The PDK used here is ASAP7 with modified .lib files: the timing, capacitance and power values were changed, while the .lef, .gds and wire RC files are unchanged. All results below are for the modified .lib, and differ from what the original PDK gives.

<file path="src/rtl/lsu_pkg.sv">
// lsu_pkg: the types and constants shared by the load/store unit and its
// lane-alignment helper.
//   lsu_state_e     - load_store_unit controller states
//   F3_*            - RISC-V funct3 codes for access size and sign
//   lsu_cause_e     - fault cause reported on resp_cause
//   lsu_fault_cause - classifies one request (illegal > misaligned > range)
package lsu_pkg;

    typedef enum logic [2:0] {
        IDLE  = 3'd0,
        LOAD  = 3'd1,
        MERGE = 3'd2,
        WRITE = 3'd3,
        RESP  = 3'd4
    } lsu_state_e;

    localparam logic [2:0] F3_B  = 3'b000;
    localparam logic [2:0] F3_H  = 3'b001;
    localparam logic [2:0] F3_W  = 3'b010;
    localparam logic [2:0] F3_BU = 3'b100;
    localparam logic [2:0] F3_HU = 3'b101;

    typedef enum logic [1:0] {
        CAUSE_NONE     = 2'd0,
        CAUSE_MISALIGN = 2'd1,
        CAUSE_RANGE    = 2'd2,
        CAUSE_ILLEGAL  = 2'd3
    } lsu_cause_e;

    // Unsigned variants exist only for loads; stores have no sign to choose.
    function automatic lsu_cause_e lsu_fault_cause(
        input logic       store,
        input logic [2:0] funct3,
        input logic [1:0] addr_lo,
        input logic       out_of_range
    );
        logic legal;
        logic misaligned;
        case (funct3)
            F3_B, F3_H, F3_W: legal = 1'b1;
            F3_BU, F3_HU:     legal = ~store;
            default:          legal = 1'b0;
        endcase
        misaligned = ((funct3[1:0] == 2'b01) && addr_lo[0]) ||
                     ((funct3[1:0] == 2'b10) && (addr_lo != 2'b00));
        if (!legal)           return CAUSE_ILLEGAL;
        else if (misaligned)  return CAUSE_MISALIGN;
        else if (out_of_range) return CAUSE_RANGE;
        else                  return CAUSE_NONE;
    endfunction

endpackage

</file>
<file path="src/rtl/lsu_align.sv">
// lsu_align: purely combinational lane handling for the load/store unit.
// Ports:
//   i_word     - word read from data memory
//   i_wdata    - store data, right-aligned
//   i_lane     - byte address bits [1:0]
//   i_funct3   - size/sign code
//   o_load     - selected lane, sign- or zero-extended to 32 bits
//   o_store    - i_word with the store lane replaced (whole i_wdata for SW)
module lsu_align
    import lsu_pkg::*;
(
    input  logic [31:0] i_word,
    input  logic [31:0] i_wdata,
    input  logic [1:0]  i_lane,
    input  logic [2:0]  i_funct3,
    output logic [31:0] o_load,
    output logic [31:0] o_store
);

    logic [7:0]  w_byte;
    logic [15:0] w_half;

    always_comb begin
        w_byte = 8'h00;
        case (i_lane)
            2'd0: w_byte = i_word[7:0];
            2'd1: w_byte = i_word[15:8];
            2'd2: w_byte = i_word[23:16];
            2'd3: w_byte = i_word[31:24];
            default: w_byte = 8'h00;
        endcase
        w_half = i_lane[1] ? i_word[31:16] : i_word[15:0];
    end

    always_comb begin
        o_load = i_word;
        case (i_funct3)
            F3_B:    o_load = {{24{w_byte[7]}}, w_byte};
            F3_H:    o_load = {{16{w_half[15]}}, w_half};
            F3_BU:   o_load = {24'h000000, w_byte};
            F3_HU:   o_load = {16'h0000, w_half};
            default: o_load = i_word;
        endcase
    end

    always_comb begin
        o_store = i_word;
        case (i_funct3[1:0])
            2'b00: begin
                case (i_lane)
                    2'd0: o_store[7:0]   = i_wdata[7:0];
                    2'd1: o_store[15:8]  = i_wdata[7:0];
                    2'd2: o_store[23:16] = i_wdata[7:0];
                    2'd3: o_store[31:24] = i_wdata[7:0];
                    default: o_store = i_word;
                endcase
            end
            2'b01: begin
                if (i_lane[1]) o_store[31:16] = i_wdata[15:0];
                else           o_store[15:0]  = i_wdata[15:0];
            end
            default: o_store = i_wdata;
        endcase
    end

endmodule

</file>
<file path="src/rtl/load_store_unit.sv">
// load_store_unit: memory-access stage in front of a word-wide data memory
// without byte enables. Sub-word stores are done as read-modify-write.
// Faulted requests never touch memory.
//
// state | meaning
// ------+-----------------------------------------------------------------
// IDLE  | ready for a request; fault classified at accept
// LOAD  | memory read, extended lane registered
// MERGE | memory read, store lane merged into the old word
// WRITE | merged (or full SW) word written
// RESP  | one-cycle response pulse
//
// Ports:
//   clock, reset             - sole clock; synchronous active-high reset
//   req_valid/req_ready      - request handshake
//   req_store, req_funct3    - direction and size/sign code
//   req_addr, req_wdata      - byte address, right-aligned store data
//   resp_valid               - one-cycle completion pulse (no backpressure)
//   resp_rdata               - extended load data; 0 for stores and faults
//   resp_fault, resp_cause   - fault flag and cause
//   mem_read_enable, mem_write_enable, mem_addr, mem_write_data,
//   mem_read_data            - data memory (combinational read)
module load_store_unit
    import lsu_pkg::*;
#(
    parameter int DMEM_WORDS = 256
) (
    input  logic        clock,
    input  logic        reset,
    input  logic        req_valid,
    output logic        req_ready,
    input  logic        req_store,
    input  logic [2:0]  req_funct3,
    input  logic [31:0] req_addr,
    input  logic [31:0] req_wdata,
    output logic        resp_valid,
    output logic [31:0] resp_rdata,
    output logic        resp_fault,
    output logic [1:0]  resp_cause,
    output logic        mem_read_enable,
    output logic        mem_write_enable,
    output logic [31:0] mem_addr,
    output logic [31:0] mem_write_data,
    input  logic [31:0] mem_read_data
);

    // 33 bits so the limit cannot wrap for a memory filling the address space.
    localparam logic [32:0] ADDR_LIMIT = 33'(DMEM_WORDS) * 33'd4;

    lsu_state_e  r_state;
    logic [2:0]  r_funct3;
    logic [31:0] r_addr;
    logic [31:0] r_wdata;
    logic [31:0] r_wword;
    logic [31:0] r_rdata;
    logic        r_fault;
    lsu_cause_e  r_cause;

    logic        w_accept;
    logic        w_out_of_range;
    lsu_cause_e  w_cause;
    logic [31:0] w_load_data;
    logic [31:0] w_store_word;
    logic        w_mem_phase;

    assign req_ready      = (r_state == IDLE) && !reset;
    assign w_accept       = req_valid && req_ready;
    assign w_out_of_range = ({1'b0, req_addr} >= ADDR_LIMIT);
    assign w_cause        = lsu_fault_cause(req_store, req_funct3, req_addr[1:0],
                                            w_out_of_range);

    lsu_align u_align (
        .i_word   (mem_read_data),
        .i_wdata  (r_wdata),
        .i_lane   (r_addr[1:0]),
        .i_funct3 (r_funct3),
        .o_load   (w_load_data),
        .o_store  (w_store_word)
    );

    always_ff @(posedge clock) begin
        if (reset) begin
            r_state  <= IDLE;
            r_funct3 <= 3'd0;
            r_addr   <= 32'd0;
            r_wdata  <= 32'd0;
            r_wword  <= 32'd0;
            r_rdata  <= 32'd0;
            r_fault  <= 1'b0;
            r_cause  <= CAUSE_NONE;
        end else begin
            case (r_state)
                IDLE: begin
                    if (w_accept) begin
                        r_funct3 <= req_funct3;
                        r_addr   <= req_addr;
                        r_wdata  <= req_wdata;
                        // SW goes straight to WRITE with the full word.
                        r_wword  <= req_wdata;
                        r_rdata  <= 32'd0;
                        r_fault  <= (w_cause != CAUSE_NONE);
                        r_cause  <= w_cause;
                        if (w_cause != CAUSE_NONE) r_state <= RESP;
                        else if (!req_store)       r_state <= LOAD;
                        else if (req_funct3 == F3_W) r_state <= WRITE;
                        else                       r_state <= MERGE;
                    end
                end
                LOAD: begin
                    r_rdata <= w_load_data;
                    r_state <= RESP;
                end
                MERGE: begin
                    r_wword <= w_store_word;
                    r_state <= WRITE;
                end
                WRITE:   r_state <= RESP;
                RESP:    r_state <= IDLE;
                default: r_state <= IDLE;
            endcase
        end
    end

    assign w_mem_phase      = (r_state == LOAD) || (r_state == MERGE) || (r_state == WRITE);
    assign mem_read_enable  = (r_state == LOAD) || (r_state == MERGE);
    // Reset overrides WRITE combinationally so an aborted store never lands.
    assign mem_write_enable = (r_state == WRITE) && !reset;
    assign mem_addr         = w_mem_phase ? {r_addr[31:2], 2'b00} : 32'd0;
    assign mem_write_data   = (r_state == WRITE) ? r_wword : 32'd0;

    assign resp_valid = (r_state == RESP);
    assign resp_rdata = resp_valid ? r_rdata : 32'd0;
    assign resp_fault = resp_valid && r_fault;
    assign resp_cause = resp_valid ? r_cause : CAUSE_NONE;

endmodule

</file>
<file path="config.mk">
export PLATFORM = asap7
export DESIGN_NAME = load_store_unit
export DESIGN_NICKNAME = d
export VERILOG_FILES = /design/src/rtl/lsu_pkg.sv /design/src/rtl/lsu_align.sv /design/src/rtl/load_store_unit.sv
export SDC_FILE = /design/constraint.sdc
export NUM_CORES = 1
export LEC_CHECK = 0
export ABC_CLOCK_PERIOD_IN_PS = 515
export BC_NLDM_LIB_FILES = /design/modified/asap7sc7p5t_AO_RVT_FF_nldm_211120.lib /design/modified/asap7sc7p5t_INVBUF_RVT_FF_nldm_220122.lib /design/modified/asap7sc7p5t_OA_RVT_FF_nldm_211120.lib /design/modified/asap7sc7p5t_SIMPLE_RVT_FF_nldm_211120.lib /design/modified/asap7sc7p5t_SEQ_RVT_FF_nldm_220123.lib
export BUFFER_PORTS_ARGS = -buffer_cell BUFx2_ASAP7_75t_R
export CORE_MARGIN = 1
export CORE_UTILIZATION = 60
export CORNER = BC
export CTS_CLUSTER_SIZE = 14
export DETAILED_ROUTE_END_ITERATION = 10
export GPL_ROUTABILITY_DRIVEN = 0
export PLACE_DENSITY_LB_ADDON = 0.25
export SYNTH_ARGS = -nofsm -noshare
export SYNTH_HDL_FRONTEND = slang
export SYNTH_HIERARCHICAL = 1
export SYNTH_MINIMUM_KEEP_SIZE = 0
export SYNTH_SLANG_ARGS = --single-unit
</file>
<file path="constraint.sdc">
# times in ps, capacitances in fF
create_clock -name clock -period 515 [get_ports clock]
set_input_delay 103 -clock clock [delete_from_list [all_inputs] [get_ports clock]]
set_output_delay 103 -clock clock [all_outputs]
set_load 3 [all_outputs]
</file>
<file path="asap7_excerpts/config.mk">
# Excerpt of asap7/config.mk
# A value set with ?= is a default, which the design's own settings replace.
export DONT_USE_CELLS          = *x1p*_ASAP7* *xp*_ASAP7*
export DONT_USE_CELLS          += SDF* ICG*
export PLACE_DENSITY ?= 0.60
export MIN_ROUTING_LAYER       ?= M2
export MIN_CLK_ROUTING_LAYER   ?= M4
export MAX_ROUTING_LAYER       ?= M7
</file>
<file path="asap7_excerpts/tech.lef">
# Excerpt of asap7/lef/asap7_tech_1x_201209.lef
LAYER M1
  TYPE ROUTING ;
  DIRECTION VERTICAL ;
  PITCH 0.036 ;
  WIDTH 0.018 ;
END M1
LAYER M2
  TYPE ROUTING ;
  DIRECTION HORIZONTAL ;
  WIDTH 0.018 ;
  PITCH 0.045 0.036 ;
END M2
LAYER M3
  TYPE ROUTING ;
  DIRECTION VERTICAL ;
  PITCH 0.036 ;
  WIDTH 0.018 ;
END M3
LAYER M4
  TYPE ROUTING ;
  DIRECTION HORIZONTAL ;
  PITCH 0.048 ;
  WIDTH 0.024 ;
END M4
LAYER M5
  TYPE ROUTING ;
  DIRECTION VERTICAL ;
  PITCH 0.048 ;
  WIDTH 0.024 ;
END M5
LAYER M6
  TYPE ROUTING ;
  DIRECTION HORIZONTAL ;
  PITCH 0.064 ;
  WIDTH 0.032 ;
END M6
LAYER M7
  TYPE ROUTING ;
  DIRECTION VERTICAL ;
  PITCH 0.064 ;
  WIDTH 0.032 ;
  TYPE ROUTING ;
  DIRECTION VERTICAL ;
END M7
# Excerpt of asap7/lef/asap7sc7p5t_28_R_1x_220121a.lef
SITE asap7sc7p5t
  CLASS CORE ;
  SIZE 0.054 BY 0.270 ;
END asap7sc7p5t
</file>
<file path="asap7_excerpts/setRC.tcl">
# Excerpt of asap7/setRC.tcl
# kohm/um and fF/um, for estimates until the routed wires are extracted.
set_layer_rc -layer M2 -resistance 4.62311E-02 -capacitance 1.84542E-01
set_layer_rc -layer M3 -resistance 3.63251E-02 -capacitance 1.53955E-01
set_layer_rc -layer M4 -resistance 2.03083E-02 -capacitance 1.89434E-01
set_layer_rc -layer M5 -resistance 1.93005E-02 -capacitance 1.71593E-01
set_layer_rc -layer M6 -resistance 1.18619E-02 -capacitance 1.76146E-01
set_layer_rc -layer M7 -resistance 1.25311E-02 -capacitance 1.47030E-01
set_wire_rc -signal -resistance 3.23151E-02 -capacitance 1.73323E-01
set_wire_rc -clock -resistance 5.13971E-02 -capacitance 1.44549E-01
</file>
<file path="asap7_excerpts/modified/cells.lib">
/* modified .lib (not the original values) */
/* An excerpt, not the whole library; the values are the modified ones that the flow read. It holds,
   for a selection of cell families, the type with the most instances after synthesis (run 1). It
   also covers part of the worst setup path after layout (run 1). Delay tables are given for some
   arcs of that path, cut to the rows and columns near its slews and loads. The other tables are
   samples, cut to their first index points. All files have the units and conditions of the first.
   Everything else is left out. */
/* /design/modified/asap7sc7p5t_AO_RVT_FF_nldm_211120.lib (modified) */
library (asap7sc7p5t_AO_RVT_FF_nldm_211120) {
  delay_model : table_lookup;
  capacitive_load_unit (1,ff);
  leakage_power_unit : "1pW";
  time_unit : "1ps";
  voltage_unit : "1V";
  nom_voltage : 0.77;
  lu_table_template (delay_template_7x7_x1) {
    variable_1 : input_net_transition;
    variable_2 : total_output_net_capacitance;
  }
  cell (AO21x1_ASAP7_75t_R) {
    area : 0.08748;
    leakage_power () {
      value : 150.908;
    }
    pin (Y) {
      direction : output;
      function : "(A1 * A2) + (B)";
      max_capacitance : 46.08;
      timing () {
        related_pin : "A2";
        timing_sense : positive_unate;
        timing_type : combinational;
        cell_rise (delay_template_7x7_x1) {
          index_1 ("40, 80, 160");
          index_2 ("11.52, 23.04, 46.08");
          values ( \
            "38.5034, 62.642, 110.858", \
            "41.4733, 65.8754, 114.046", \
            "45.197, 69.4482, 118.03" \
          );
        }
      }
    }
    pin (A1) {
      direction : input;
      capacitance : 0.688209;
      rise_capacitance : 0.688209;
      fall_capacitance : 0.678873;
    }
    pin (A2) {
      direction : input;
      capacitance : 0.703932;
      rise_capacitance : 0.703932;
      fall_capacitance : 0.703741;
    }
    pin (B) {
      direction : input;
      capacitance : 0.704254;
      rise_capacitance : 0.695768;
      fall_capacitance : 0.704254;
    }
  }
}
/* /design/modified/asap7sc7p5t_INVBUF_RVT_FF_nldm_220122.lib (modified) */
library (asap7sc7p5t_INVBUF_RVT_FF_nldm_211120) {
  lu_table_template (delay_template_7x7_x1) {
    variable_1 : input_net_transition;
    variable_2 : total_output_net_capacitance;
  }
  cell (BUFx2_ASAP7_75t_R) {
    area : 0.0729;
    leakage_power () {
      value : 229.624;
    }
    pin (Y) {
      direction : output;
      function : "A";
      max_capacitance : 92.16;
      timing () {
        related_pin : "A";
        timing_sense : positive_unate;
        timing_type : combinational;
        cell_fall (delay_template_7x7_x1) {
          index_1 ("20, 40");
          index_2 ("1.44, 2.88, 5.76");
          values ( \
            "12.711, 14.2656, 16.9178", \
            "16.0392, 17.6843, 20.427" \
          );
        }
      }
    }
    pin (A) {
      direction : input;
      capacitance : 0.646287;
      rise_capacitance : 0.646287;
      fall_capacitance : 0.645911;
    }
  }
  cell (INVx1_ASAP7_75t_R) {
    area : 0.04374;
    leakage_power () {
      value : 63.6016;
    }
    pin (Y) {
      direction : output;
      function : "!A";
      max_capacitance : 46.08;
      timing () {
        related_pin : "A";
        timing_sense : negative_unate;
        timing_type : combinational;
        cell_rise (delay_template_7x7_x1) {
          index_1 ("5, 10");
          index_2 ("0.72, 1.44, 2.88");
          values ( \
            "4.47881, 6.18182, 9.51658", \
            "5.75337, 7.632, 10.9517" \
          );
        }
      }
    }
    pin (A) {
      direction : input;
      capacitance : 0.615344;
      rise_capacitance : 0.61531;
      fall_capacitance : 0.615344;
    }
  }
}
/* /design/modified/asap7sc7p5t_OA_RVT_FF_nldm_211120.lib (modified) */
library (asap7sc7p5t_OA_RVT_FF_nldm_211120) {
  lu_table_template (delay_template_7x7_x1) {
    variable_1 : input_net_transition;
    variable_2 : total_output_net_capacitance;
  }
  cell (OA21x2_ASAP7_75t_R) {
    area : 0.10206;
    leakage_power () {
      value : 166.934;
    }
    pin (Y) {
      direction : output;
      function : "(A1 * B) + (A2 * B)";
      max_capacitance : 92.16;
      timing () {
        related_pin : "A1";
        timing_sense : positive_unate;
        timing_type : combinational;
        cell_rise (delay_template_7x7_x1) {
          index_1 ("5, 10, 20");
          index_2 ("1.44, 2.88");
          values ( \
            "14.6755, 17.05", \
            "16.0468, 18.4218", \
            "18.6759, 21.0265" \
          );
        }
      }
    }
    pin (A1) {
      direction : input;
      capacitance : 0.69256;
      rise_capacitance : 0.683334;
      fall_capacitance : 0.69256;
    }
    pin (A2) {
      direction : input;
      capacitance : 0.726309;
      rise_capacitance : 0.726309;
      fall_capacitance : 0.726232;
    }
    pin (B) {
      direction : input;
      capacitance : 0.71268;
      rise_capacitance : 0.71268;
      fall_capacitance : 0.704762;
    }
  }
}
/* /design/modified/asap7sc7p5t_SIMPLE_RVT_FF_nldm_211120.lib (modified) */
library (asap7sc7p5t_SIMPLE_RVT_FF_nldm_250407) {
  lu_table_template (delay_template_7x7) {
    variable_1 : input_net_transition;
    variable_2 : total_output_net_capacitance;
  }
  power_lut_template (power_template_7x7) {
    variable_1 : input_transition_time;
    variable_2 : total_output_net_capacitance;
  }
  cell (AND2x2_ASAP7_75t_R) {
    area : 0.08748;
    cell_leakage_power : 254.977;
    leakage_power () {
      value : 254.977;
    }
    pin (Y) {
      direction : output;
      function : "(A * B)";
      max_capacitance : 92.16;
      timing () {
        related_pin : "A";
        timing_sense : positive_unate;
        timing_type : combinational;
        cell_rise (delay_template_7x7) {
          index_1 ("5, 10");
          index_2 ("1.44, 2.88, 5.76");
          values ( \
            "11.1414, 13.0492, 16.3401", \
            "11.8851, 13.791, 17.0776" \
          );
        }
      }
    }
    pin (A) {
      direction : input;
      capacitance : 0.531595;
      rise_capacitance : 0.531595;
      fall_capacitance : 0.520982;
    }
    pin (B) {
      direction : input;
      capacitance : 0.54239;
      rise_capacitance : 0.541571;
      fall_capacitance : 0.54239;
    }
  }
  cell (NAND2x1_ASAP7_75t_R) {
    area : 0.08748;
    cell_leakage_power : 173.794;
    leakage_power () {
      value : 173.794;
    }
    pin (Y) {
      direction : output;
      function : "(!A) + (!B)";
      max_capacitance : 46.08;
      timing () {
        related_pin : "A";
        timing_sense : negative_unate;
        timing_type : combinational;
        cell_rise (delay_template_7x7) {
          index_1 ("5, 10, 20");
          index_2 ("0.72, 1.44");
          values ( \
            "5.50601, 6.92761", \
            "6.66973, 8.09982", \
            "8.72895, 10.4305" \
          );
        }
      }
    }
    pin (A) {
      direction : input;
      capacitance : 1.0574;
      rise_capacitance : 1.0574;
      fall_capacitance : 1.0244;
    }
    pin (B) {
      direction : input;
      capacitance : 1.05894;
      rise_capacitance : 1.05736;
      fall_capacitance : 1.05894;
    }
  }
  cell (NOR2x1_ASAP7_75t_R) {
    area : 0.08748;
    cell_leakage_power : 105.049;
    leakage_power () {
      value : 105.049;
    }
    pin (Y) {
      direction : output;
      function : "(!A * !B)";
      max_capacitance : 46.08;
      timing () {
        related_pin : "B";
        timing_sense : negative_unate;
        timing_type : combinational;
        cell_fall (delay_template_7x7) {
          index_1 ("160, 320");
          index_2 ("0.72, 1.44");
          values ( \
            "13.3227, 17.6288", \
            "17.1833, 22.9301" \
          );
        }
      }
      internal_power () {
        related_pin : "B";
        rise_power (power_template_7x7) {
          index_1 ("5, 10");
          index_2 ("0.72, 1.44, 2.88");
          values ( \
            "0.641055, 0.65587, 0.667785", \
            "0.624583, 0.636869, 0.65306" \
          );
        }
      }
    }
    pin (A) {
      direction : input;
      capacitance : 0.893341;
      rise_capacitance : 0.863255;
      fall_capacitance : 0.893341;
    }
    pin (B) {
      direction : input;
      capacitance : 0.905436;
      rise_capacitance : 0.905436;
      fall_capacitance : 0.903829;
    }
  }
  cell (OR3x1_ASAP7_75t_R) {
    area : 0.08748;
    cell_leakage_power : 99.0171;
    leakage_power () {
      value : 99.0171;
    }
    pin (Y) {
      direction : output;
      function : "(A) + (B) + (C)";
      max_capacitance : 46.08;
      timing () {
        related_pin : "A";
        timing_sense : positive_unate;
        timing_type : combinational;
        cell_rise (delay_template_7x7) {
          index_1 ("5, 10");
          index_2 ("0.72, 1.44");
          values ( \
            "8.18813, 9.8942", \
            "9.3416, 11.0498" \
          );
        }
      }
      internal_power () {
        related_pin : "C";
        rise_power (power_template_7x7) {
          index_1 ("5, 10, 20");
          index_2 ("0.72, 1.44, 2.88");
          values ( \
            "0.504099, 0.520595, 0.534135", \
            "0.49155, 0.504667, 0.520204", \
            "0.479778, 0.491508, 0.505965" \
          );
        }
      }
    }
    pin (A) {
      direction : input;
      capacitance : 0.68638;
      rise_capacitance : 0.68638;
      fall_capacitance : 0.68509;
    }
    pin (B) {
      direction : input;
      capacitance : 0.643846;
      rise_capacitance : 0.631533;
      fall_capacitance : 0.643846;
    }
    pin (C) {
      direction : input;
      capacitance : 0.678581;
      rise_capacitance : 0.664821;
      fall_capacitance : 0.678581;
    }
  }
  cell (TIELOx1_ASAP7_75t_R) {
    area : 0.04374;
    cell_leakage_power : 3.54632;
    leakage_power () {
      value : 3.54632;
    }
    pin (L) {
      direction : output;
      function : "0";
    }
  }
  cell (XOR2x2_ASAP7_75t_R) {
    area : 0.16038;
    cell_leakage_power : 228.694;
    leakage_power () {
      value : 228.694;
    }
    pin (Y) {
      direction : output;
      function : "(A * !B) + (!A * B)";
      max_capacitance : 92.16;
      timing () {
        related_pin : "A";
        timing_sense : non_unate;
        timing_type : combinational;
        cell_rise (delay_template_7x7) {
          index_1 ("5, 10");
          index_2 ("1.44, 2.88, 5.76");
          values ( \
            "25.3486, 28.1855, 33.0148", \
            "26.9587, 29.8002, 34.6286" \
          );
        }
      }
    }
    pin (A) {
      direction : input;
      capacitance : 0.786703;
      rise_capacitance : 0.725788;
      fall_capacitance : 0.786703;
    }
    pin (B) {
      direction : input;
      capacitance : 0.854575;
      rise_capacitance : 0.854575;
      fall_capacitance : 0.849408;
    }
  }
}
/* /design/modified/asap7sc7p5t_SEQ_RVT_FF_nldm_220123.lib (modified) */
library (asap7sc7p5t_SEQ_RVT_FF_nldm_220123) {
  lu_table_template (delay_template_7x7) {
    variable_1 : input_net_transition;
    variable_2 : total_output_net_capacitance;
  }
  power_lut_template (passive_power_template_7x1) {
    variable_1 : input_transition_time;
  }
  cell (DFFHQNx1_ASAP7_75t_R) {
    area : 0.2916;
    leakage_power () {
      value : 197.414;
    }
    pin (QN) {
      direction : output;
      function : "IQN";
      max_capacitance : 46.08;
      timing () {
        related_pin : "CLK";
        timing_sense : non_unate;
        timing_type : rising_edge;
        cell_rise (delay_template_7x7) {
          index_1 ("5, 10, 20");
          index_2 ("5.76, 11.52, 23.04");
          values ( \
            "67.1444, 87.8901, 127.418", \
            "69.1721, 89.9349, 129.448", \
            "72.5254, 93.2695, 132.795" \
          );
        }
      }
    }
    pin (CLK) {
      direction : input;
      capacitance : 0.600311;
      rise_capacitance : 0.595066;
      fall_capacitance : 0.600311;
      internal_power () {
        when : "(!D * !QN)";
        fall_power (passive_power_template_7x1) {
          index_1 ("5, 10");
          values ( \
            "1.39418, 1.38293" \
          );
        }
      }
    }
    pin (D) {
      direction : input;
      capacitance : 0.714552;
      rise_capacitance : 0.714552;
      fall_capacitance : 0.712144;
    }
    ff (IQN,IQNN) {
      clocked_on : "CLK";
      next_state : "!D";
    }
  }
}
</file>
The following results are with the modified .lib, not the original.
* Use of the excerpt's cells after synthesis (run 1)
** Instances and area
- DFFHQNx1 :: number 137, total area 39.949 µm²
- NOR2x1 :: number 104, total area 9.098 µm²
- OR3x1 :: number 86, total area 7.523 µm²
- AO21x1 :: number 78, total area 6.823 µm²
- BUFx2 :: number 71, total area 5.176 µm²
- OA21x2 :: number 57, total area 5.817 µm²
- INVx1 :: number 51, total area 2.231 µm²
- AND2x2 :: number 49, total area 4.287 µm²
- NAND2x1 :: number 37, total area 3.237 µm²
- XOR2x2 :: number 1, total area 0.160 µm²
- TIELOx1 :: number 1, total area 0.044 µm²
- other types (21) :: number 298, total area 36.086 µm²
- all cells :: number 970, total area 120.431 µm²

* Slew, load and delay along the final worst setup path (run 1)
Loads are pin plus wire capacitance. Wire resistance can move a delay away from a plain table lookup.
** Start of the path
- Path type :: register to output
- Clock arrival at the launching flip-flop :: 43.7 ps
** Arc by arc
- DFFHQNx1 :: timing arc CLK -> QN, edges rise -> rise, input wire delay 0.0 ps, input transition 8.8 ps, load 8.99 fF, arc delay 79.8 ps
- AO21x1 :: timing arc A2 -> Y, edges rise -> rise, input wire delay 0.9 ps, input transition 81.6 ps, load 31.70 fF, arc delay 78.2 ps
- NOR2x1 :: timing arc B -> Y, edges rise -> fall, input wire delay 11.6 ps, input transition 168.1 ps, load 0.87 fF, arc delay 14.4 ps
- BUFx2 :: timing arc A -> Y, edges fall -> fall, input wire delay 0.1 ps, input transition 20.0 ps, load 3.32 fF, arc delay 14.5 ps
** End of the path
- Data arrival time :: 243.6 ps
- Data required time :: 412.0 ps
- Setup slack :: 168.4 ps

The following results are with the modified .lib, not the original.
==> results.tsv, run 1 <==
metric	value	unit
Worst R2R Path Depth	5	
initial core utilization	0.609	
hold worst-path end	r_rdata[13]	
Worst R2R Start	r_state[1]	
Max Clock Skew	2.89	ps
# diodes	0	
Critical Path RT	412	ps
TritonCTS clock tree	done	
largest net degree at the start of global routing	67	
worst-path fanout max	30	
area leader, netlist	DFFHQNx1	
final hold slack	50.8	ps
synthesized flop and latch total	137	
Yosys cell types	32	
final setup vio count	0	
most common flop cell mapped by yosys	DFFHQNx1	
# hold bufs at CTS	0	
drt wl/cell	2.27	um
Design Area, Final	139	um^2
later-pin clock latency in the skew report	44	ps
fin crit share	0.673	
Arrival @ worst endpoint	244	ps
Post-DP HPWL	2030	um
HP Class	register to register	
status	finished clean	
Iter 0 DRT Violations	345	
final cell utilization of the core	0.701	
total global-route track usage	0.127	
vias in the first global route	8644	
Yosys top cell area share	0.332	
sequential share of the synthesized area	0.332	
RSZ-0062 raised after global routing	false	
Slowest-stage cell, CP	DFFHQNx1	
DRC errors left	0	
Hold Path Depth	2	
post-CTS setup buffers	0	
Die X	16.2	um
Routed WL	2780	um
H-tree depth	4	
Max Fclk	2.89	GHz
count leader, synth	DFFHQNx1	
share of cells above drive strength 1	0.401	
core box area	198	um^2
Area Growth Syn to Fin	15.2	%
Synth Cell Area	120	um^2
Tot Pwr	1.64	mW
Worst R2R End	r_addr[3]	
Resized cells post-CTS	0	
Filler Cell Count	1081	
crit-path cells	AO21x1 -> NOR2x1 -> BUFx2	
syn_area_per_cell	0.124	um^2
Die Area	261	um^2
Yosys warnings	33	
Async S/R FF share, synth	0	
pwr/cell area	11800	nW/um^2
max incr delay on CP	80	ps
Critical Path Sink Type	primary output	
worst-margin pin slew	168	ps
DR pass1 iterations	4	
TritonCTS Sinks	137	
routed via count	9532	
vias per inst	7.76	
Slew HR	0.475	
LEAKAGE	160	nW
M3 Usage GRT	0.244	
gr busiest metal	M2	
M4 usage in global routing	0.0566	
clk buf depth	2	
IO Pins	206	
Die Y	16.2	um
worst vdd ir	0.00377	V
IO Port Bufs	203	
first-pass GRT wire length	4320	um
Crit Path Category	register to primary output	
Cells after Synth	970	
final period demand of the worst path	347	ps
placed inst area	131	um^2
most common library cells after synthesis	DFFHQNx1 (137), NOR2x1 (104), OR3x1 (86)	
grt total ovfl	0	
max-slew violation count	0	
setup total negative slack	0	ps
cts bufs inserted	17	
GR Util M2	0.281	
clock-pin slew on the worst setup and hold paths	9	ps
reg2reg setup slack	254	ps
remaining antenna violation count	0	
fin nets	1214	
crit start category	register	
ranking of synthesized cells by area	DFFHQNx1 (33%), NOR2x1 (7.6%), AOI21x1 (6.3%)	
final hold viol count	0	
root buf cell	BUFx4	
num rows	52	
hold path startpoint	r_rdata[13]	
maxcap violations	0	
==> layer usage <==
layer	vias up	wire length, um
M5	4	145
M7	-	0
M4	131	387
M6	2	0
M2	4969	946
M1	3687	-
M3	739	1300
==> registers in the layout (all words and copies together) (netlist names) <==
signal    count
r_addr       32
r_wdata      32
r_wword      32
r_cause       2
r_funct3      3
r_rdata      32
r_fault       1
r_state       3
==> report_power, final <==
part           internal [mW]  switching (mW)
registers              0.825          0.0141
clock network          0.332           0.206
logic                  0.142           0.121
==> layout by cell type, fill, tap and decap left out, types with 3 or more instances in the layout <==
| master | count |
|---|---|
| INVx1 | 52 |
| NOR2x1 | 103 |
| OR3x1 | 85 |
| OA21x2 | 57 |
| NAND2x1 | 37 |
| DFFHQNx1 | 137 |
| AO222x2 | 22 |
| AOI21x1 | 65 |
| AND2x2 | 49 |
| OR2x2 | 33 |
| AO221x1 | 11 |
| INVx2 | 3 |
| CKINVDCx6p67 | 3 |
| BUFx24 | 4 |
| BUFx2 | 203 |
| AO21x1 | 78 |
| OA211x2 | 36 |
| INVx4 | 3 |
| AND3x1 | 27 |
| OR4x1 | 4 |
| AOI22x1 | 32 |
| BUFx10 | 16 |
| BUFx3 | 9 |
| OAI21x1 | 32 |
==> worst max-delay path: cells and delay by family (launching register included) <==
| family | cells | cell delay (ps) |
|---|---|---|
| flops | 1 | 80 |
| simple gates | 1 | 14 |
| buf+inv | 1 | 14 |
| compound gates | 1 | 78 |
==> logic make-up (layout without fill, tap and decap cells) <==
family                 after synthesis  in the layout  synth area share
AND/OR/NAND/NOR                    348            348             0.257
AO/OA/AOI/OAI                      337            337             0.324
buffers and inverters              146            299            0.0857
flip-flops                         137            137             0.332
other                                1              2          0.000363
XOR/XNOR                             1              1           0.00133
==> how the worst max path moves through the flow <==
stage                     slack [ps]  startpoint  cells after the start               end
after floorplan                  265       reset                      3  mem_write_enable
after global placement           190       reset                      5       r_wdata[30]
after detailed placement         188       reset                      5       r_wdata[24]
after CTS                        168  r_state[1]                      3      mem_addr[23]
after global routing             158  r_state[1]                      3      mem_addr[23]
final                            168  r_state[1]                      3      mem_addr[23]
==> final cells by class <==
type                       count  area, um^2  share of cell area
multi-input combinational    686        70.2               0.506
sequential                   137        39.9               0.288
timing repair buffer         214        15.9               0.114
clock buffer                  21        5.12              0.0369
tap                          104        3.03              0.0219
inverter                      53        2.35              0.0169
clock inverter                11        2.13              0.0153
tie                            2      0.0875            0.000631
==> metrics by stage <==
stage,cells,setup WS [ps]
6_report,1228,168
3_5_place_dp,1196,188
4_1_cts,1228,168
2_1_floorplan,971,265
3_3_place_gp,1196,190
5_1_grt,1228,158
(Power assumes the default switching activity.)
==> inputs of run 2 (changes only) <==
--- a/config.mk
+++ b/config.mk
@@ -5,11 +5,11 @@
 export SDC_FILE = /design/constraint.sdc
 export NUM_CORES = 1
 export LEC_CHECK = 0
-export ABC_CLOCK_PERIOD_IN_PS = 515
+export ABC_CLOCK_PERIOD_IN_PS = 362
 export BC_NLDM_LIB_FILES = /design/modified/asap7sc7p5t_AO_RVT_FF_nldm_211120.lib /design/modified/asap7sc7p5t_INVBUF_RVT_FF_nldm_220122.lib /design/modified/asap7sc7p5t_OA_RVT_FF_nldm_211120.lib /design/modified/asap7sc7p5t_SIMPLE_RVT_FF_nldm_211120.lib /design/modified/asap7sc7p5t_SEQ_RVT_FF_nldm_220123.lib
 export BUFFER_PORTS_ARGS = -buffer_cell BUFx2_ASAP7_75t_R
 export CORE_MARGIN = 1
-export CORE_UTILIZATION = 60
+export CORE_UTILIZATION = 56
 export CORNER = BC
 export CTS_CLUSTER_SIZE = 14
 export DETAILED_ROUTE_END_ITERATION = 10
==> constraint.sdc (replaced) <==
# times in ps, capacitances in fF
create_clock -name clock -period 362 [get_ports clock]
set_input_delay 72.4 -clock clock [delete_from_list [all_inputs] [get_ports clock]]
set_output_delay 72.4 -clock clock [all_outputs]
set_load 3 [all_outputs]
The following results are with the modified .lib, not the original.
==> run 2 against run 1 <==
  * Worst hold slack got worse by 18 ps
  * Routed wire length rose by 1.8%
  * Global-route usage decreased by 0.48 points
  * Clock-buffer cell count rose by 1
  * Critical path type unchanged
  * Largest cell class unchanged
  * Largest power group unchanged
==> results.tsv, run 2 (synthesized netlist as in run 1, its figures left out) <==
metric	value	unit
status	finished clean	
maxcap violations	0	
HP Class	input port to register	
Arrival @ worst endpoint	237	ps
worst-path fanout max	15	
Post-DP HPWL	2070	um
final period demand of the worst path	310	ps
post-CTS setup buffers	0	
Tot Pwr	2.40	mW
commonest non-fill, non-tap cells in the layout	BUFx2 (203), DFFHQNx1 (137), NOR2x1 (103)	
crit start category	register	
Resized cells post-CTS	0	
later-pin clock latency in the skew report	45	ps
final setup vio count	0	
dpl ws	102	ps
reg2reg setup slack	116	ps
remaining antenna violation count	0	
drt wl/cell	2.29	um
core box area	213	um^2
Slew HR	0.164	
Worst R2R Path Depth	7	
clock-pin slew on the worst setup and hold paths	11	ps
largest net degree at the start of global routing	72	
critical path startpoint	r_state[1]	
IO Pins	206	
fin nets	1220	
fin crit share	0.856	
RSZ-0062 raised after global routing	false	
final hold viol count	0	
Die Y	16.7	um
LEAKAGE	163	nW
commonest non-fill, non-tap cell in the layout	BUFx2	
total global-route track usage	0.122	
setup total negative slack	0	ps
placed cell count	1206	
max-slew violation count	0	
DRC errors left	0	
Critical Path RT	290	ps
# diodes	0	
TritonCTS Sinks	137	
clk buf depth	2	
Max Fclk	3.23	GHz
Design Area, Final	141	um^2
Worst R2R End	r_rdata[13]	
Die X	16.7	um
Die Area	278	um^2
DR pass1 iterations	4	
share of cells above drive strength 1	0.405	
pwr/cell area	17100	nW/um^2
Area Growth Syn to Fin	16.7	%
crit path capture	resp_rdata[6]	
fin cells	1238	
num rows	54	
placed inst area	132	um^2
Critical Path Sink Type	primary output	
TritonCTS clock tree	done	
post-route setup slack	52.1	ps
Routed WL	2830	um
H-tree depth	4	
Iter 0 DRT Violations	222	
worst-margin pin slew	267	ps
IO Port Bufs	203	
vias per inst	7.76	
vias in the first global route	8624	
routed via count	9611	
root buf cell	BUFx4	
Crit Path Category	register to primary output	
# hold bufs at CTS	0	
grt total ovfl	0	
Max Clock Skew	3.21	ps
cts bufs inserted	17	
worst vdd ir	0.00568	V
initial core utilization	0.564	
first-pass GRT wire length	4420	um
Worst R2R Start	r_addr[0]	
[run 2: cell count changes in the layout (fill, tap and decap cells not counted), sizes merged]
cell / delta
BUF: +7
CKINVDC: +3
INV: -4
[run 2: where the power goes]
group	total (mW)	switching (mW)	internal, mW	leakage (nW)
clock	0.828	0.309	0.519	16.5
combinational	0.376	0.173	0.203	118
sequential	1.19	0.0198	1.17	29.1
[run 2: metrics by stage]
stage / util / hold WS (ps)
2_1_floorplan: - / 49.2
3_3_place_gp: 0.620 / 50.0
3_5_place_dp: 0.620 / 50.2
4_1_cts: 0.659 / 31.7
5_1_grt: 0.659 / 30.9
6_report: 0.659 / 32.9
[run 2: area by class of cell]
type / count / area (um^2)
fillers: 1165 / 72.9
multi-input cells: 686 / 70.2
flip-flops and latches: 137 / 39.9
repair buffers: 220 / 16.5
clock buffers: 22 / 5.55
well taps: 108 / 3.15
clock inverters: 10 / 2.77
inverters: 53 / 2.35
tie cells: 2 / 0.0875
[run 2: critical path, stage by stage (launching register included)]
cell and delay, ps:
DFFHQNx1 80, INVx1 14, OR3x1 47, BUFx3 27, NOR2x1 7, BUFx2 12
[run 2: worst min-delay path by stage]
stage	from	to	slack [ps]	depth (start not counted)
3_3_place_gp	r_wword[3]	r_wword[3]	50	2
4_1_cts	req_wdata[0]	r_wword[0]	32	3
3_5_place_dp	r_rdata[16]	r_rdata[16]	50	2
5_1_grt	req_wdata[0]	r_wword[0]	31	3
2_1_floorplan	r_rdata[28]	r_rdata[28]	49	2
6_report	req_wdata[0]	r_wword[0]	33	3
[run 2: metal layers]
metal  track usage  up-vias  share of wire  wire length [um]
M4          0.0584      143           0.14               408
M7               0        -              0                 0
M6               0        0              0                 0
M3           0.224      737           0.46              1300
M2           0.279     5030           0.35              1000
M1               -     3699              -                 -
M5          0.0411        2          0.044               124
==> inputs of run 3 (changes only) <==
--- a/config.mk
+++ b/config.mk
@@ -9,8 +9,9 @@
 export BC_NLDM_LIB_FILES = /design/modified/asap7sc7p5t_AO_RVT_FF_nldm_211120.lib /design/modified/asap7sc7p5t_INVBUF_RVT_FF_nldm_220122.lib /design/modified/asap7sc7p5t_OA_RVT_FF_nldm_211120.lib /design/modified/asap7sc7p5t_SIMPLE_RVT_FF_nldm_211120.lib /design/modified/asap7sc7p5t_SEQ_RVT_FF_nldm_220123.lib
 export BUFFER_PORTS_ARGS = -buffer_cell BUFx2_ASAP7_75t_R
 export CORE_MARGIN = 1
-export CORE_UTILIZATION = 56
+export CORE_UTILIZATION = 57
 export CORNER = BC
+export CTS_BUF_LIST = BUFx4_ASAP7_75t_R
 export CTS_CLUSTER_SIZE = 14
 export DETAILED_ROUTE_END_ITERATION = 10
 export GPL_ROUTABILITY_DRIVEN = 0
The following results are with the modified .lib, not the original.
==> run 3 against run 2 <==
  * Clock skew grew 0.71 ps
  * Register-to-register slack got worse by 9.7 ps
  * Combinational power shrank 1%
  * Via count decreased by 0.97%
  * Clock power down 48%
  * Critical path type unchanged
==> results.tsv, run 3 (synthesized netlist as in run 1, its figures left out) <==
metric	value	unit
Routed WL	2840	um
Max Fclk	3.32	GHz
# hold bufs at CTS	0	
Slew HR	0.480	
Max Clock Skew	3.92	ps
vias per inst	7.73	
worst vdd ir	0.00460	V
largest net degree at the start of global routing	65	
max-slew violation count	0	
clock-pin slew on the worst setup and hold paths	17	ps
Crit Path Category	register to primary output	
HP Class	input port to register	
crit-path cells	OR3x1 -> BUFx6f -> NOR2x1 -> BUFx2	
# diodes	0	
Tot Pwr	1.99	mW
maxcap violations	0	
post-route setup slack	60.8	ps
Area Growth Syn to Fin	13.2	%
max incr delay on CP	78	ps
pwr/cell area	14600	nW/um^2
final period demand of the worst path	301	ps
status	finished clean	
IO Pins	206	
crit start category	register	
Die X	16.5	um
fin crit share	0.832	
later-pin clock latency in the skew report	41	ps
TritonCTS Sinks	137	
cts bufs inserted	17	
final hold viol count	0	
TritonCTS clock tree	done	
Slowest-stage cell, CP	DFFHQNx1	
Die Area	273	um^2
RSZ-0062 raised after global routing	false	
num rows	53	
Storage cell area	39.9	um^2
dpl ws	84.9	ps
LEAKAGE	152	nW
fin nets	1217	
Hold Path Depth	3	
worst-margin pin slew	166	ps
Multi-input gate area	70.2	um^2
remaining antenna violation count	0	
Critical Path Sink Type	primary output	
core box area	207	um^2
Post-DP HPWL	2090	um
Filler Cell Count	1123	
Arrival @ worst endpoint	229	ps
commonest non-fill, non-tap cells in the layout	BUFx2 (203), DFFHQNx1 (137), NOR2x1 (103)	
IO Port Bufs	203	
root buf cell	BUFx4	
Resized cells post-CTS	0	
H-tree depth	4	
total global-route track usage	0.123	
final setup vio count	0	
Die Y	16.5	um
share of cells above drive strength 1	0.403	
setup total negative slack	0	ps
DR pass1 iterations	6	
clk buf depth	2	
DRC errors left	0	
grt total ovfl	0	
commonest non-fill, non-tap cell in the layout	BUFx2	
worst-path fanout max	19	
post-CTS setup buffers	0	
Critical Path RT	290	ps
initial core utilization	0.582	
routed via count	9518	
Worst R2R Path Depth	8	
Iter 0 DRT Violations	312	
vias in the first global route	8617	
first-pass GRT wire length	4420	um
drt wl/cell	2.31	um
[run 3: cell type report]
class / instances / share of cell area
well taps: 106 / 0.0227
multi-input cells: 686 / 0.515
repair buffers: 217 / 0.119
flip-flops and latches: 137 / 0.293
tie cells: 2 / 0.000642
inverters: 53 / 0.0172
clock buffers: 17 / 0.0127
clock inverters: 14 / 0.0198
[run 3: per-stage QoR]
stage,cell area (um^2),hold WS (ps),util,instances
4_1_cts,136,36.0,0.658,1232
2_1_floorplan,120,49.2,-,971
5_1_grt,136,33.8,0.658,1232
6_report,136,35.9,0.658,1232
3_5_place_dp,132,50.4,0.637,1201
3_3_place_gp,132,50.3,0.637,1201
[run 3: path summary, 6_finish.rpt]
path / to / slack [ps] / start
worst max-delay path: mem_write_data[29] / 61 / r_state[1]
worst min-delay path: r_wword[21] / 36 / req_wdata[21]
worst max register to register: r_rdata[22] / 106 / r_funct3[1]
worst min register to register: r_rdata[18] / 51 / r_rdata[18]
[run 3: layer usage]
| layer | vias to the layer above | routed length [um] | part of all wire | track usage |
|---|---|---|---|---|
| M1 | 3692 | - | - | - |
| M2 | 4987 | 1010 | 0.35 | 0.279 |
| M3 | 710 | 1330 | 0.47 | 0.233 |
| M4 | 129 | 388 | 0.14 | 0.0572 |
| M5 | 0 | 116 | 0.041 | 0.0377 |
| M6 | 0 | 0 | 0 | 0 |
| M7 | - | 0 | 0 | 0 |
[run 3: critical path: cells and delay by family (launching register included)]
kind                   cells  cell delay [ps]
flip-flops                 1               78
AND/OR/NAND/NOR            2               61
buffers and inverters      2               34
[run 3: power breakdown]
group          leakage [nW]  switching [mW]  total, mW  internal, mW
clock                  5.65           0.270      0.434         0.164
combinational           117           0.174      0.372         0.199
sequential             29.1          0.0199       1.19          1.17
total                   152           0.464       1.99          1.53
